$ cat src/rtl/spi_pkg.sv
// rtl/spi_pkg.sv - shared SPI master state encoding and frame width
package spi_pkg;

    localparam int SPI_BITS = 8;

    typedef enum logic [2:0] {
        IDLE  = 3'd0,
        SETUP = 3'd1,
        SHIFT = 3'd2,
        WAIT  = 3'd3,
        HOLD  = 3'd4,
        GAP   = 3'd5
    } spi_state_e;

endpackage

$ cat src/rtl/spi_master_clkdiv.sv
// rtl/spi_master_clkdiv.sv - SCK half-period tick counter with synchronous clear
module spi_master_clkdiv #(
    parameter int TICKS_PER_HALF = 4
) (
    input  logic clk,
    input  logic rst,
    input  logic clr,
    output logic tick
);

    localparam logic [7:0] LAST = 8'(TICKS_PER_HALF - 1);

    logic [7:0] cnt;

    // Held clear means no tick, so IDLE/WAIT never see a stray half-period end.
    assign tick = (cnt == LAST) && !clr;

    always_ff @(posedge clk) begin
        if (rst || clr) begin
            cnt <= '0;
        end else if (tick) begin
            cnt <= '0;
        end else begin
            cnt <= cnt + 8'd1;
        end
    end

endmodule

$ cat src/rtl/spi_master.sv
// rtl/spi_master.sv - SPI mode-0 byte master; SPI_MASTER_LOOPBACK_EN samples spi_sdo instead of spi_sdi
module spi_master
    import spi_pkg::*;
#(
    parameter int TICKS_PER_HALF = 4
) (
    input  logic                clk,
    input  logic                rst,
    input  logic [SPI_BITS-1:0] tx_data,
    input  logic                tx_last,
    input  logic                tx_valid,
    output logic                tx_ready,
    output logic [SPI_BITS-1:0] rx_data,
    output logic                rx_valid,
    output logic                spi_sck,
    output logic                spi_csn,
    output logic                spi_sdo,
    input  logic                spi_sdi
);

    localparam logic [3:0] HALF_LAST = 4'(2 * SPI_BITS - 1);
    localparam logic [3:0] FALL_LAST = 4'(2 * SPI_BITS - 2);

    spi_state_e          state;
    logic [SPI_BITS-1:0] tx_sh;
    logic [SPI_BITS-1:0] rx_sh;
    logic [3:0]          half;
    logic                last_q;
    logic                tick;
    logic                div_clr;
    logic                rx_bit;

    assign div_clr = (state == IDLE) || (state == WAIT);

`ifdef SPI_MASTER_LOOPBACK_EN
    logic unused_sdi;
    assign unused_sdi = spi_sdi;
    assign rx_bit     = spi_sdo;
`else
    assign rx_bit     = spi_sdi;
`endif

    spi_master_clkdiv #(
        .TICKS_PER_HALF(TICKS_PER_HALF)
    ) u_clkdiv (
        .clk (clk),
        .rst (rst),
        .clr (div_clr),
        .tick(tick)
    );

    always_ff @(posedge clk) begin
        if (rst) begin
            state    <= IDLE;
            spi_csn  <= 1'b1;
            spi_sck  <= 1'b0;
            spi_sdo  <= 1'b0;
            tx_ready <= 1'b0;
            rx_valid <= 1'b0;
            rx_data  <= '0;
            tx_sh    <= '0;
            rx_sh    <= '0;
            half     <= '0;
            last_q   <= 1'b0;
        end else begin
            rx_valid <= 1'b0;
            case (state)
                IDLE, WAIT: begin
                    if (tx_valid && tx_ready) begin
                        state    <= SETUP;
                        tx_ready <= 1'b0;
                        spi_csn  <= 1'b0;
                        spi_sdo  <= tx_data[SPI_BITS-1];
                        tx_sh    <= tx_data;
                        last_q   <= tx_last;
                    end else begin
                        tx_ready <= 1'b1;
                    end
                end
                SETUP: begin
                    if (tick) begin
                        state   <= SHIFT;
                        spi_sck <= 1'b1;
                        half    <= '0;
                        rx_sh   <= {rx_sh[SPI_BITS-2:0], rx_bit};
                    end
                end
                SHIFT: begin
                    if (tick) begin
                        if (half == HALF_LAST) begin
                            state    <= last_q ? HOLD : WAIT;
                            tx_ready <= !last_q;
                        end else begin
                            half    <= half + 4'd1;
                            spi_sck <= ~spi_sck;
                            // sck high now means this tick is a falling edge
                            if (spi_sck) begin
                                if (half == FALL_LAST) begin
                                    rx_data  <= rx_sh;
                                    rx_valid <= 1'b1;
                                end else begin
                                    spi_sdo <= tx_sh[SPI_BITS-2];
                                    tx_sh   <= tx_sh << 1;
                                end
                            end else begin
                                rx_sh <= {rx_sh[SPI_BITS-2:0], rx_bit};
                            end
                        end
                    end
                end
                HOLD: begin
                    if (tick) begin
                        state   <= GAP;
                        spi_csn <= 1'b1;
                    end
                end
                GAP: begin
                    if (tick) begin
                        state    <= IDLE;
                        tx_ready <= 1'b1;
                    end
                end
                default: begin
                    state <= IDLE;
                end
            endcase
        end
    end

endmodule

$ cat config.mk
export PLATFORM = asap7
export DESIGN_NAME = spi_master
export DESIGN_NICKNAME = d
export VERILOG_FILES = /design/src/rtl/spi_pkg.sv /design/src/rtl/spi_master_clkdiv.sv /design/src/rtl/spi_master.sv
export SDC_FILE = /design/constraint.sdc
export NUM_CORES = 1
export LEC_CHECK = 0
export ABC_AREA = 1
export BUFFER_PORTS_ARGS = -buffer_cell BUFx2_ASAP7_75t_R
export CAP_MARGIN = 5
export CORE_ASPECT_RATIO = 0.5
export CORE_MARGIN = 2
export CORE_UTILIZATION = 64
export CORNER = BC
export CTS_CLUSTER_SIZE = 28
export DETAILED_ROUTE_END_ITERATION = 10
export GPL_TIMING_DRIVEN = 0
export PLACE_DENSITY = 0.85
export REMOVE_ABC_BUFFERS = 1
export SYNTH_ARGS = -nofsm -noshare
export SYNTH_HDL_FRONTEND = slang
export SYNTH_HIERARCHICAL = 1
export SYNTH_MINIMUM_KEEP_SIZE = 0
export SYNTH_SLANG_ARGS = --single-unit
$ cat constraint.sdc
# times in ps, capacitances in fF
create_clock -name clk -period 720 [get_ports clk]
set_input_delay 36 -clock clk [delete_from_list [all_inputs] [get_ports clk]]
set_output_delay 36 -clock clk [all_outputs]
set_load 1 [all_outputs]
Yosys cells after proc, flatten, opt, wreduce, memory -nomap -nowiden
Index checks and enable logic that the tools add are counted.
- bits in registers: 44
- bits of input ports: 13
- output and inout bits: 13
- logic and storage cells: 98
- add/subtract/negate cells: 2
- equal/unequal tests: 18
- mux-type cells: 40
- bitwise gates (word level): 4
- reduce and logical (&&, ||, !) cells: 22
- operator list (operator ; number):
    $mux 7 ; 5
    $mux 8 ; 4
    $mux 3 ; 7
    $ne 2x2->1 const B ; 10
    $pmux 8 s2 ; 1
    $pmux 3 s5 ; 1
    $pmux 7 s2 ; 1
    $mux 1 ; 13
    $mux 4 ; 3
    $reduce_and 6->1 ; 2
    $reduce_and 5->1 ; 2
    $add 8x1->8 const B ; 1
    $eq 4x4->1 const B ; 2
    $eq 8x2->1 const B ; 1
    $pmux 4 s2 ; 1
    $reduce_and 4->1 ; 2
    $eq 3x2->1 const B ; 2
    $eq 3x3->1 const B ; 2
    $pmux 1 s2 ; 3
    $reduce_bool 2->1 ; 3
    $reduce_or 5->1 ; 1
    $add 4x1->4 const B ; 1
    $not 1->1 ; 4
    $reduce_or 2->1 ; 2
    other kinds (9) ; 12

Logic depth before layout (Yosys ltp)
Gate-level depths: netlist (run 1).
- word-level depth: 6
- gate-level depth with buffers: 13
- depth with buffers taken out: 11

Cells and area by module
The synthesis (run 1) kept the hierarchy.
- modules (own cells, without submodules) (module ; times used ; cells each ; area each (µm²) ; sequential area each (µm²)):
    spi_master ; 1 ; 257 ; 31.624 ; 10.498
    spi_master_clkdiv ; 1 ; 46 ; 6.036 ; 2.333

Least setup slack after synthesis (run 1)
OpenSTA, ideal clock, no wires.
- path kind: register -> register
- start point: register state[0]
- end point: register rx_data[5]
- data arrival time: 269.6 ps
- path slack: 435.4 ps
- cell stages (with the launch flop): 13
- cells stage by stage: DFFHQNx1 INVx2 NOR2x1 NOR2x1 OR3x1 NOR2x1 BUFx3 NAND2x1 NOR3x1 NAND2x1 BUFx2 AOI21x1 OA21x2
- longest elaborated chain between the ends: 5
- elaborated cells on any way between the ends: 7
- those cells by class: eq/ne (2); reduce/logical (5)
- ends and longest elaborated chain (item ; line ; RTL):
    start: declaration ; spi_master.sv:24 ; spi_state_e state;
    start signal: assignment ; spi_master.sv:91 ; state <= last_q ? HOLD : WAIT;
    $eq 3x2->1 or $logic_not 3->1 (tied branches) ; spi_master.sv:33 ; assign div_clr = (state == IDLE) || (state == WAIT);
    $logic_or 1x1->1 * ; spi_master.sv:33 ;
    named net div_clr ; spi_master.sv:30 ; logic div_clr;
    $logic_not 1->1 * ; spi_master_clkdiv.sv:16 ; assign tick = (cnt == LAST) && !clr;
    $logic_and 1x1->1 * ; spi_master_clkdiv.sv:16 ;
    named net tick ; spi_master.sv:29 ; logic tick;
    $reduce_and 5->1 (no line) * ; n/a ;
    end signal: assignment ; spi_master.sv:99 ; rx_data <= rx_sh;
    end: declaration ; spi_master.sv:13 ; output logic [SPI_BITS-1:0] rx_data,
Mark *: on every way through the listed nets, which the timed path passes. The rest lies on a longest branch.
A chain may end at the register's enable or synchronous reset.

Worst setup path in the final report (run 1)
- start point: register state[2]
- end point: register rx_data[2]
The elaborated chain is that of the path after synthesis.

==> results of run 1 <==
==> placed cells by master, fill, tap and decap left out, types with 6 or more instances in the layout <==
cell and instances:
DFFHQNx1 44, AOI21x1 30, NOR2x1 36, BUFx2 25, NOR2x2 11, INVx1 45
OAI21x1 26, OA21x2 13, AO21x1 11, AND2x2 10, NAND3x1 6, NAND2x1 37
==> worst register-to-register path, delay by kind of cell (launching register included) <==
family	cells	stage delay (ps)
flops	1	68
buf+inv	1	15
simple gates	6	177
compound gates	2	57
==> final timing paths <==
check / from / endpoint / slack [ps]
max reg2reg: state[2] / rx_data[2] / 397
min: tx_last / last_q / 7
max: state[2] / rx_data[2] / 397
min reg2reg: half[3] / half[3] / 37
==> per-stage QoR <==
| step | worst slack (ps) | power, mW | util | instances |
|---|---|---|---|---|
| after global placement | 400 | 0.222 | 0.715 | 355 |
| after floorplan | 422 | 0.210 | - | 292 |
| after CTS | 402 | 0.296 | 0.737 | 362 |
| after global routing | 386 | 0.304 | 0.737 | 362 |
| final | 397 | 0.295 | 0.737 | 362 |
| after detailed placement | 398 | 0.224 | 0.715 | 355 |
==> where the power goes <==
part           switching, mW  total (mW)  internal [mW]
clock network         0.0305      0.0750         0.0445
registers            0.00797       0.117          0.109
logic                 0.0703       0.103         0.0329
==> layout make-up <==
type,count,share of cell area
Multi-Input combinational cell,198,0.525
Inverter,50,0.0582
Timing Repair Buffer,25,0.0449
Sequential cell,44,0.316
Tap cell,38,0.0273
Clock buffer,7,0.0291
==> layer usage <==
layer / share of wire / vias up / GRT usage
M6: 0 / 0 / 0
M4: 0.066 / 15 / 0.0212
M5: 0.020 / 0 / 0.00917
M3: 0.49 / 64 / 0.100
M7: 0 / - / 0
M2: 0.42 / 1189 / 0.108
M1: - / 981 / -
==> Yosys cell counts (4+ instances only) <==
library cell and count:
NAND3x1 6, INVx1 45, OAI21x1 26, DFFHQNx1 44
BUFx2 4, AO21x1 11, AND2x2 10, NAND2x1 37
OA21x2 13, AOI21x1 30, BUFx3 4, NAND2x2 5
NOR2x2 11, NOR2x1 36
==> kinds of logic after synthesis <==
| group | count (synthesis) | share of synthesized area |
|---|---|---|
| simple gates | 113 | 0.310 |
| compound gates | 80 | 0.234 |
| buf+inv | 61 | 0.0937 |
| flops | 44 | 0.341 |
| xor+xnor | 5 | 0.0213 |
==> registers in the layout (all words and copies together) (netlist names) <==
register / cells
rx_data: 8
rx_sh: 8
u_clkdiv/cnt: 8
tx_sh: 7
half: 4
state: 3
last_q: 1
rx_valid: 1
spi_csn: 1
spi_sck: 1
spi_sdo: 1
tx_ready: 1
==> impl_metrics.yaml, run 1 <==
outcome:
  status: "finished, final reports clean"
worst_setup_path:
  worst_ep_arrival_time_ps: 358
  worst_setup_path_end_kind: "register"
  cp_top_family: "simple AND/OR/NAND/NOR gates"
  worstSetupStartpointType: "register"
  critPathSlowestCell: "DFFHQNx1"
  ff2ff_path_depth: 9
  cp_num_buf_inv: 1
  cp_max_fo: 16
  critPathRequiredTime_ps: 755
  crit_cells: 9
  cp_cell_sequence: "INVx6 > AO21x1 > NOR2x1 > OR3x1 > NOR2x1 > NAND2x1 > NOR3x1 > NAND2x1 > OA21x2"
  crit_type: "reg -> reg"
  slowest_delay_ps: 68
placement:
  gp_congestion: 0.531
  placed_area_um2: 39.4
  hpwl_um: 433
  portBuffers: 25
timing:
  layout_min_cycle_time_ps: 323
  finalSetupViolCount: 0
  max_slew_margin: 0.614
  max_slew.worst_pin.slew_ps: 123
  hold_violations: 0
  slew_viol_final: 0
  clock_skew_ps: 2.48
  max_freq_mhz: 3090
  rsz0062_at_grt: "no"
  fin_setup_tns_ps: 0
  holdWs_ps: 7.08
  period_share: 0.449
cts:
  clock_sinks: 44
  clockBufferDepth: 2
  root_buffer: "BUFx4"
  cts.clk_slew.worst_paths_ps: 18
  cts_setup_buffers: 0
  clk_latency_ps: 42
  cts_max_level: 2
  cts_hold_buf: 0
  cts_resized: 0
  cts_tree: "built"
  cts_inserted_buffers: 5
global_route:
  grt_pass1_wl_um: 937
  grt_pass1_vias: 2139
  grt_max_degree: 28
  grt-ovfl-total: 0
  track_usage: 0.0494
route:
  vias: 2249
  m4_length_um: 36
  vias_per_cell: 6.21
  firstDrtPassIters: 3
  antenna_left: 0
  drc_errors: 0
  wl_m2_um: 229
  drt_iter0_markers: 44
  dr_wl_m3_um: 267
  routed_wl_um: 545
  wire_per_inst_um: 1.51
floorplanning:
  fp.dieW_um: 14.8
  io_pins: 26
  die_area_um2: 140
  num_rows: 19
  coreArea_um2: 55.1
  start_util: 0.683
  die_h_um: 9.42
synth:
  yosysWarnings: 33
  syn_avg_cell_area_um2: 0.124
  syn_inst: 303
  synth-seq-area-share: 0.341
  ys_types: 29
  syn_area_um2: 37.7
  synth_top_area_frac: 0.341
  async_flop_share: 0
  yosys.area.top_type: "DFFHQNx1"
  synth-main-ff-cell: "DFFHQNx1"
  synth_area_leaders: "DFFHQNx1 (34%), AOI21x1 (9.3%), NAND2x1 (8.6%)"
  synth-seq-cells: 44
power:
  ir_worst_vdd_v: 0.00476
  powerDensity_nw_per_um2: 7260
  p_leak_nw: 24.8
layout:
  area_growth_pct: 7.82
  final_area_um2: 40.6
  drive_gt1_frac: 0.256
  regArea_um2: 12.8
  nFillCells: 311
  fin_nets: 337
  multi_input_area_um2: 21.3
  n_antenna_cell: 0
run:
  max_cap_viol_count: 0
min_path:
  whs_path_depth: 2
  hold_path_class: "in -> reg"
(Power assumes the default switching activity.)
==> run 2, diff against run 1 <==
--- a/config.mk
+++ b/config.mk
@@ -10,12 +10,12 @@
 export CAP_MARGIN = 5
 export CORE_ASPECT_RATIO = 0.5
 export CORE_MARGIN = 2
-export CORE_UTILIZATION = 64
+export CORE_UTILIZATION = 54
 export CORNER = BC
 export CTS_CLUSTER_SIZE = 28
 export DETAILED_ROUTE_END_ITERATION = 10
 export GPL_TIMING_DRIVEN = 0
-export PLACE_DENSITY = 0.85
+export PLACE_DENSITY = 0.77
 export REMOVE_ABC_BUFFERS = 1
 export SYNTH_ARGS = -nofsm -noshare
 export SYNTH_HDL_FRONTEND = slang
==> constraint.sdc (replaced) <==
# times in ps, capacitances in fF
create_clock -name clk -period 260 [get_ports clk]
set_input_delay 13 -clock clk [delete_from_list [all_inputs] [get_ports clk]]
set_output_delay 13 -clock clk [all_outputs]
set_load 1 [all_outputs]
==> impl_metrics.yaml, run 2 (synthesis results as in run 1) <==
worst_setup_path:
  r2r-end: "rx_data[0]"
  ff2ff_path_depth: 11
  reg2reg_slack_ps: 11
  critPathRequiredTime_ps: 297
  worstSetupStartpointType: "register"
  startpoint: "state[2]"
  crit_end: "rx_data[0]"
  worst_setup_path_end_kind: "register"
  worst_ep_arrival_time_ps: 285
  cp_max_fo: 16
  crit_type: "reg -> reg"
  rr_startpoint: "state[2]"
placement:
  portBuffers: 25
  hpwl_um: 437
  gp_congestion: 0.530
  dp.cells: 359
layout:
  largestRegisters: "rx_data (8), rx_sh (8), u_clkdiv/cnt (8)"
  fin_cells: 389
  fin_nets: 359
  fin_util: 0.649
  layout_commonest_cell: "INVx1"
  area_growth_pct: 14.5
  final_cell_mix: "INVx1 (45), DFFHQNx1 (41), BUFx2 (37)"
  drive_gt1_frac: 0.323
  n_antenna_cell: 0
route:
  wire_per_inst_um: 1.51
  dr_wl_m3_um: 300
  wl_m2_um: 234
  m4_length_um: 36
  firstDrtPassIters: 3
  drc_errors: 0
  antenna_left: 0
  routed_wl_um: 589
  vias_per_cell: 6.13
  vias: 2386
  drt_iter0_markers: 31
power:
  powerDensity_nw_per_um2: 20500
  p_leak_nw: 27.2
  clkPwrFrac: 0.282
  finalPower_uw: 884
  switching_share: 0.359
  power_switching_uw: 318
  ir_worst_vdd_v: 0.00800
  power_frac_seq: 0.364
  comb_power_share: 0.354
  internal_power_uw: 566
cts:
  clockBufferDepth: 2
  cts_tree: "built"
  root_buffer: "BUFx4"
  cts_max_level: 2
  clk_latency_ps: 44
  cts.clk_slew.worst_paths_ps: 23
  clock_sinks: 44
  cts_inserted_buffers: 5
min_path:
  hp-start: "tx_last"
  hold_path_class: "in -> reg"
global_route:
  grt-ovfl-total: 0
  grt_pass1_vias: 2251
  grt_pass1_wl_um: 999
  track_usage: 0.0478
  grt_max_degree: 28
outcome:
  status: "finished, final reports clean"
floorplanning:
  fp.dieW_um: 15.8
  die_h_um: 9.91
  num_rows: 21
  start_util: 0.567
  die_area_um2: 157
  coreArea_um2: 66.4
  io_pins: 26
timing:
  max_slew.worst_pin.slew_ps: 127
  hold_violations: 0
  period_share: 0.957
  clock_skew_ps: 3.59
  max_slew_margin: 0.603
  max_freq_mhz: 4020
  layout_min_cycle_time_ps: 249
  rsz0062_at_grt: "no"
  finalSetupViolCount: 0
  fin_setup_tns_ps: 0
  slew_viol_final: 0
run:
  max_cap_viol_count: 0
-- run 2: changes by cell type in the layout (fill, tap and decap cells not counted), moves of 2 or more --
cell and change:
BUFx3 +8, DFFHQNx2 +3, NOR2x2 +3, BUFx2 +12, DFFHQNx1 -3, NOR2x1 -2
-- run 2: worst max-delay path, stage by stage, from the launching register on --
cell,delay [ps]
DFFHQNx2,52
INVx6,12
AO21x1,19
NOR2x2,17
OR3x1,32
NOR2x2,17
NAND2x1,12
NOR3x1,18
NAND2x2,8
BUFx6f,18
AOI21x1,11
OA21x2,18
-- run 2: how the worst min path moves through the flow --
stage / to / slack, ps / cells past startpoint
after floorplan: half[0] / 8 / 1
after global placement: last_q / 30 / 2
after detailed placement: last_q / 30 / 2
after CTS: tx_sh[0] / 4 / 5
after global routing: tx_sh[0] / 4 / 5
final: last_q / 5 / 4
-- run 2: per-layer routing --
layer | part of all wire | global-route usage | vias to the layer above
M1 | - | - | 1027
M2 | 0.40 | 0.103 | 1261
M3 | 0.51 | 0.0959 | 76
M4 | 0.061 | 0.0184 | 22
M5 | 0.029 | 0.0148 | 0
M6 | 0 | 0 | 0
M7 | 0 | 0 | -
-- run 2: timing repair --
| item | 4_1_cts | 5_1_grt |
|---|---|---|
| hold buffers | 12 | 0 |
| gates cloned | 1 | 0 |
| setup buffers | 5 | 4 |
| endpoints found under the setup margin | 29 | 20 |
| pin swaps | 1 | 2 |
| resized for setup | 6 | 1 |
| hold endpoints to repair | 10 | 0 |
-- run 2: power groups by stage --
stage	Combinational [mW]	Clock, mW	Sequential (mW)
floorplan	0.249	0	0.332
global placement	0.283	0	0.333
detailed placement	0.287	0	0.334
CTS	0.311	0.251	0.322
global route	0.329	0.259	0.323
finish	0.312	0.249	0.322
-- run 2: metrics by stage --
step | cell area, µm² | hold slack [ps] | worst slack [ps]
3_5_place_dp | 39.5 | 30.5 | -65.2
3_3_place_gp | 39.5 | 30.2 | -61.1
5_1_grt | 43.1 | 4.39 | 3.38
2_1_floorplan | 36.5 | 7.73 | -38.3
4_1_cts | 42.7 | 3.74 | 1.81
6_report | 43.1 | 4.71 | 11.2
-- run 2: final cells by class --
class	instances	area, µm²
clock buffer	8	1.50
fill	372	23.3
timing repair buffer	46	3.54
sequential	44	12.9
tap	42	1.22
inverter	50	2.36
multi-input combinational	199	21.6
==> run 3, diff against run 2 <==
--- a/config.mk
+++ b/config.mk
@@ -5,17 +5,17 @@
 export SDC_FILE = /design/constraint.sdc
 export NUM_CORES = 1
 export LEC_CHECK = 0
-export ABC_AREA = 1
-export BUFFER_PORTS_ARGS = -buffer_cell BUFx2_ASAP7_75t_R
+export ABC_CLOCK_PERIOD_IN_PS = 260
+export BUFFER_PORTS_ARGS = -buffer_cell BUFx4_ASAP7_75t_R
 export CAP_MARGIN = 5
 export CORE_ASPECT_RATIO = 0.5
 export CORE_MARGIN = 2
-export CORE_UTILIZATION = 54
+export CORE_UTILIZATION = 53
 export CORNER = BC
 export CTS_CLUSTER_SIZE = 28
 export DETAILED_ROUTE_END_ITERATION = 10
 export GPL_TIMING_DRIVEN = 0
-export PLACE_DENSITY = 0.77
+export PLACE_DENSITY = 0.76
 export REMOVE_ABC_BUFFERS = 1
 export SYNTH_ARGS = -nofsm -noshare
 export SYNTH_HDL_FRONTEND = slang
==> impl_metrics.yaml, run 3 <==
cts:
  root_buffer: "BUFx4"
  cts_max_level: 2
  clk_latency_ps: 43
  cts_tree: "built"
  clock_sinks: 44
  cts.clk_slew.worst_paths_ps: 19
  cts_inserted_buffers: 5
  clockBufferDepth: 2
timing:
  slew_viol_final: 0
  rsz0062_at_grt: "no"
  fin_setup_tns_ps: 0
  max_freq_mhz: 3910
  period_share: 0.985
  layout_min_cycle_time_ps: 256
  max_slew_margin: 0.597
  finalSetupViolCount: 0
  max_slew.worst_pin.slew_ps: 129
  clock_skew_ps: 2.41
  hold_violations: 0
route:
  routed_wl_um: 574
  firstDrtPassIters: 4
  vias_per_cell: 7.33
  drc_errors: 0
  drt_iter0_markers: 56
  wire_per_inst_um: 1.75
  antenna_left: 0
  vias: 2404
synth:
  synth-seq-cells: 44
  yosysWarnings: 33
  synth-main-ff-cell: "DFFHQNx1"
  ys_types: 34
  syn_avg_cell_area_um2: 0.128
  synth_area_leaders: "DFFHQNx1 (38%), OA211x2 (12%), NAND2x1 (7.8%)"
  synth_commonest_cells: "DFFHQNx1 (44), OA211x2 (34), NAND2x1 (30)"
  yosysMostFrequentCell: "DFFHQNx1"
  synth-seq-area-share: 0.382
  async_flop_share: 0
  syn_area_um2: 33.6
  yosys.area.top_type: "DFFHQNx1"
  syn_inst: 263
  synth_top_area_frac: 0.382
power:
  powerDensity_nw_per_um2: 12900
  ir_worst_vdd_v: 0.00737
  p_leak_nw: 25.6
worst_setup_path:
  critPathSlowestCell: "DFFHQNx2"
  worst_setup_path_end_kind: "register"
  critPathRequiredTime_ps: 297
  cp_top_family: "simple AND/OR/NAND/NOR gates"
  worstSetupStartpointType: "register"
  cp_cell_sequence: "XNOR2x1 > AND2x4 > INVx1 > AND5x1 > AND2x4 > AND5x1 > OAI21x1 > BUFx6f > NAND2x1 > OA211x2"
  cp_max_fo: 8
  crit_type: "reg -> reg"
  slowest_delay_ps: 49
  cp_num_buf_inv: 2
  worst_ep_arrival_time_ps: 293
min_path:
  hold_path_class: "in -> reg"
placement:
  hpwl_um: 403
  portBuffers: 25
  dp.cells: 311
  gp_congestion: 0.579
floorplanning:
  io_pins: 26
  coreArea_um2: 60.4
  fp.dieW_um: 15.3
  die_h_um: 9.63
  num_rows: 20
  start_util: 0.557
  die_area_um2: 147
layout:
  final_cell_mix: "DFFHQNx1 (41), OA211x2 (34), NAND2x1 (30), BUFx4 (30), INVx1 (27)"
  largestRegisters: "rx_data (8), rx_sh (8), u_clkdiv/cnt (8)"
  nFillCells: 333
  multi_input_area_um2: 18.0
  area_growth_pct: 12.1
  fin_nets: 300
  regArea_um2: 12.9
  n_antenna_cell: 0
  fin_cells: 328
  layout_commonest_cell: "DFFHQNx1"
  drive_gt1_frac: 0.399
global_route:
  track_usage: 0.0492
  grt_pass1_wl_um: 943
  grt-ovfl-total: 0
  grt_max_degree: 32
  grt_pass1_vias: 2160
outcome:
  status: "finished, final reports clean"
run:
  max_cap_viol_count: 0
run 3: cell count changes in the layout (fill, tap and decap cells not counted), moves of 6 or more:
cell     delta
AND3x1      +8
AOI21x1    -28
BUFx2      -33
BUFx4      +25
INVx1      -18
NAND2x1     -6
NAND2x2     -6
NOR2x1     -24
NOR2x2     -14
OA211x2    +34
OAI21x1    -18
OR3x1       +8
run 3: routing by layer:
metal,wire (µm),GRT usage,vias to the layer above
M7,0,0,-
M6,0,0,0
M5,30,0.0190,0
M4,45,0.0197,31
M3,269,0.0937,129
M2,229,0.108,1274
M1,-,-,970
run 3: cells by family (layout without fill, tap and decap cells):
logic type      count (synthesis)  count (layout)  share of synthesized area
simple gates                   92              92                      0.253
compound gates                 73              73                      0.249
buf+inv                        48              73                     0.0868
xor+xnor                        6               6                     0.0291
flops                          44              44                      0.382
run 3: path summary, 6_finish.rpt:
check / cells past startpoint / endpoint / startpoint / slack, ps
min reg2reg: 1 / half[3] / half[3] / 43
max: 10 / tx_sh[3] / state[1] / 4
min: 3 / spi_csn / rst / 3
max reg2reg: 10 / tx_sh[3] / state[1] / 4
run 3: area by class of cell:
class / instances / share of cell area
well taps: 40 / 0.0309
flip-flops and latches: 44 / 0.342
clock inverters: 2 / 0.00464
repair buffers: 34 / 0.0901
inverters: 31 / 0.0383
clock buffers: 6 / 0.0166
multi-input cells: 171 / 0.478
run 3: per-stage QoR:
step	util	area (µm²)	power (mW)	setup slack (ps)	hold slack (ps)
after detailed placement	0.594	35.8	0.340	-57.7	30.7
after CTS	0.623	37.6	0.488	3.45	2.65
after global routing	0.624	37.7	0.499	0.936	2.70
after global placement	0.594	35.8	0.339	-56.6	30.4
after floorplan	-	32.1	0.324	-36.0	7.73
final	0.624	37.7	0.487	4.03	3.15
run 3: worst register-to-register path, delay by kind of cell (launching register included):
family / cells / stage delay (ps)
xor gates and xnor gates: 1 / 21
and+or+nand+nor: 5 / 121
buffers and inverters: 2 / 26
DFF: 1 / 49
AOI/OAI and AO/OA: 2 / 33
run 3: power breakdown:
part / internal (mW) / switching, mW / leakage (nW)
combinational: 0.0344 / 0.0285 / 17.7
clock: 0.0608 / 0.0903 / 0.598
sequential: 0.266 / 0.00706 / 7.33
total: 0.361 / 0.126 / 25.6
run 3: timing repair:
item,CTS,global route
pin swaps,2,0
setup endpoints to repair,34,12
hold buffers,4,0
resized for setup,6,2
setup buffers,5,0
endpoints found under the hold margin,7,0
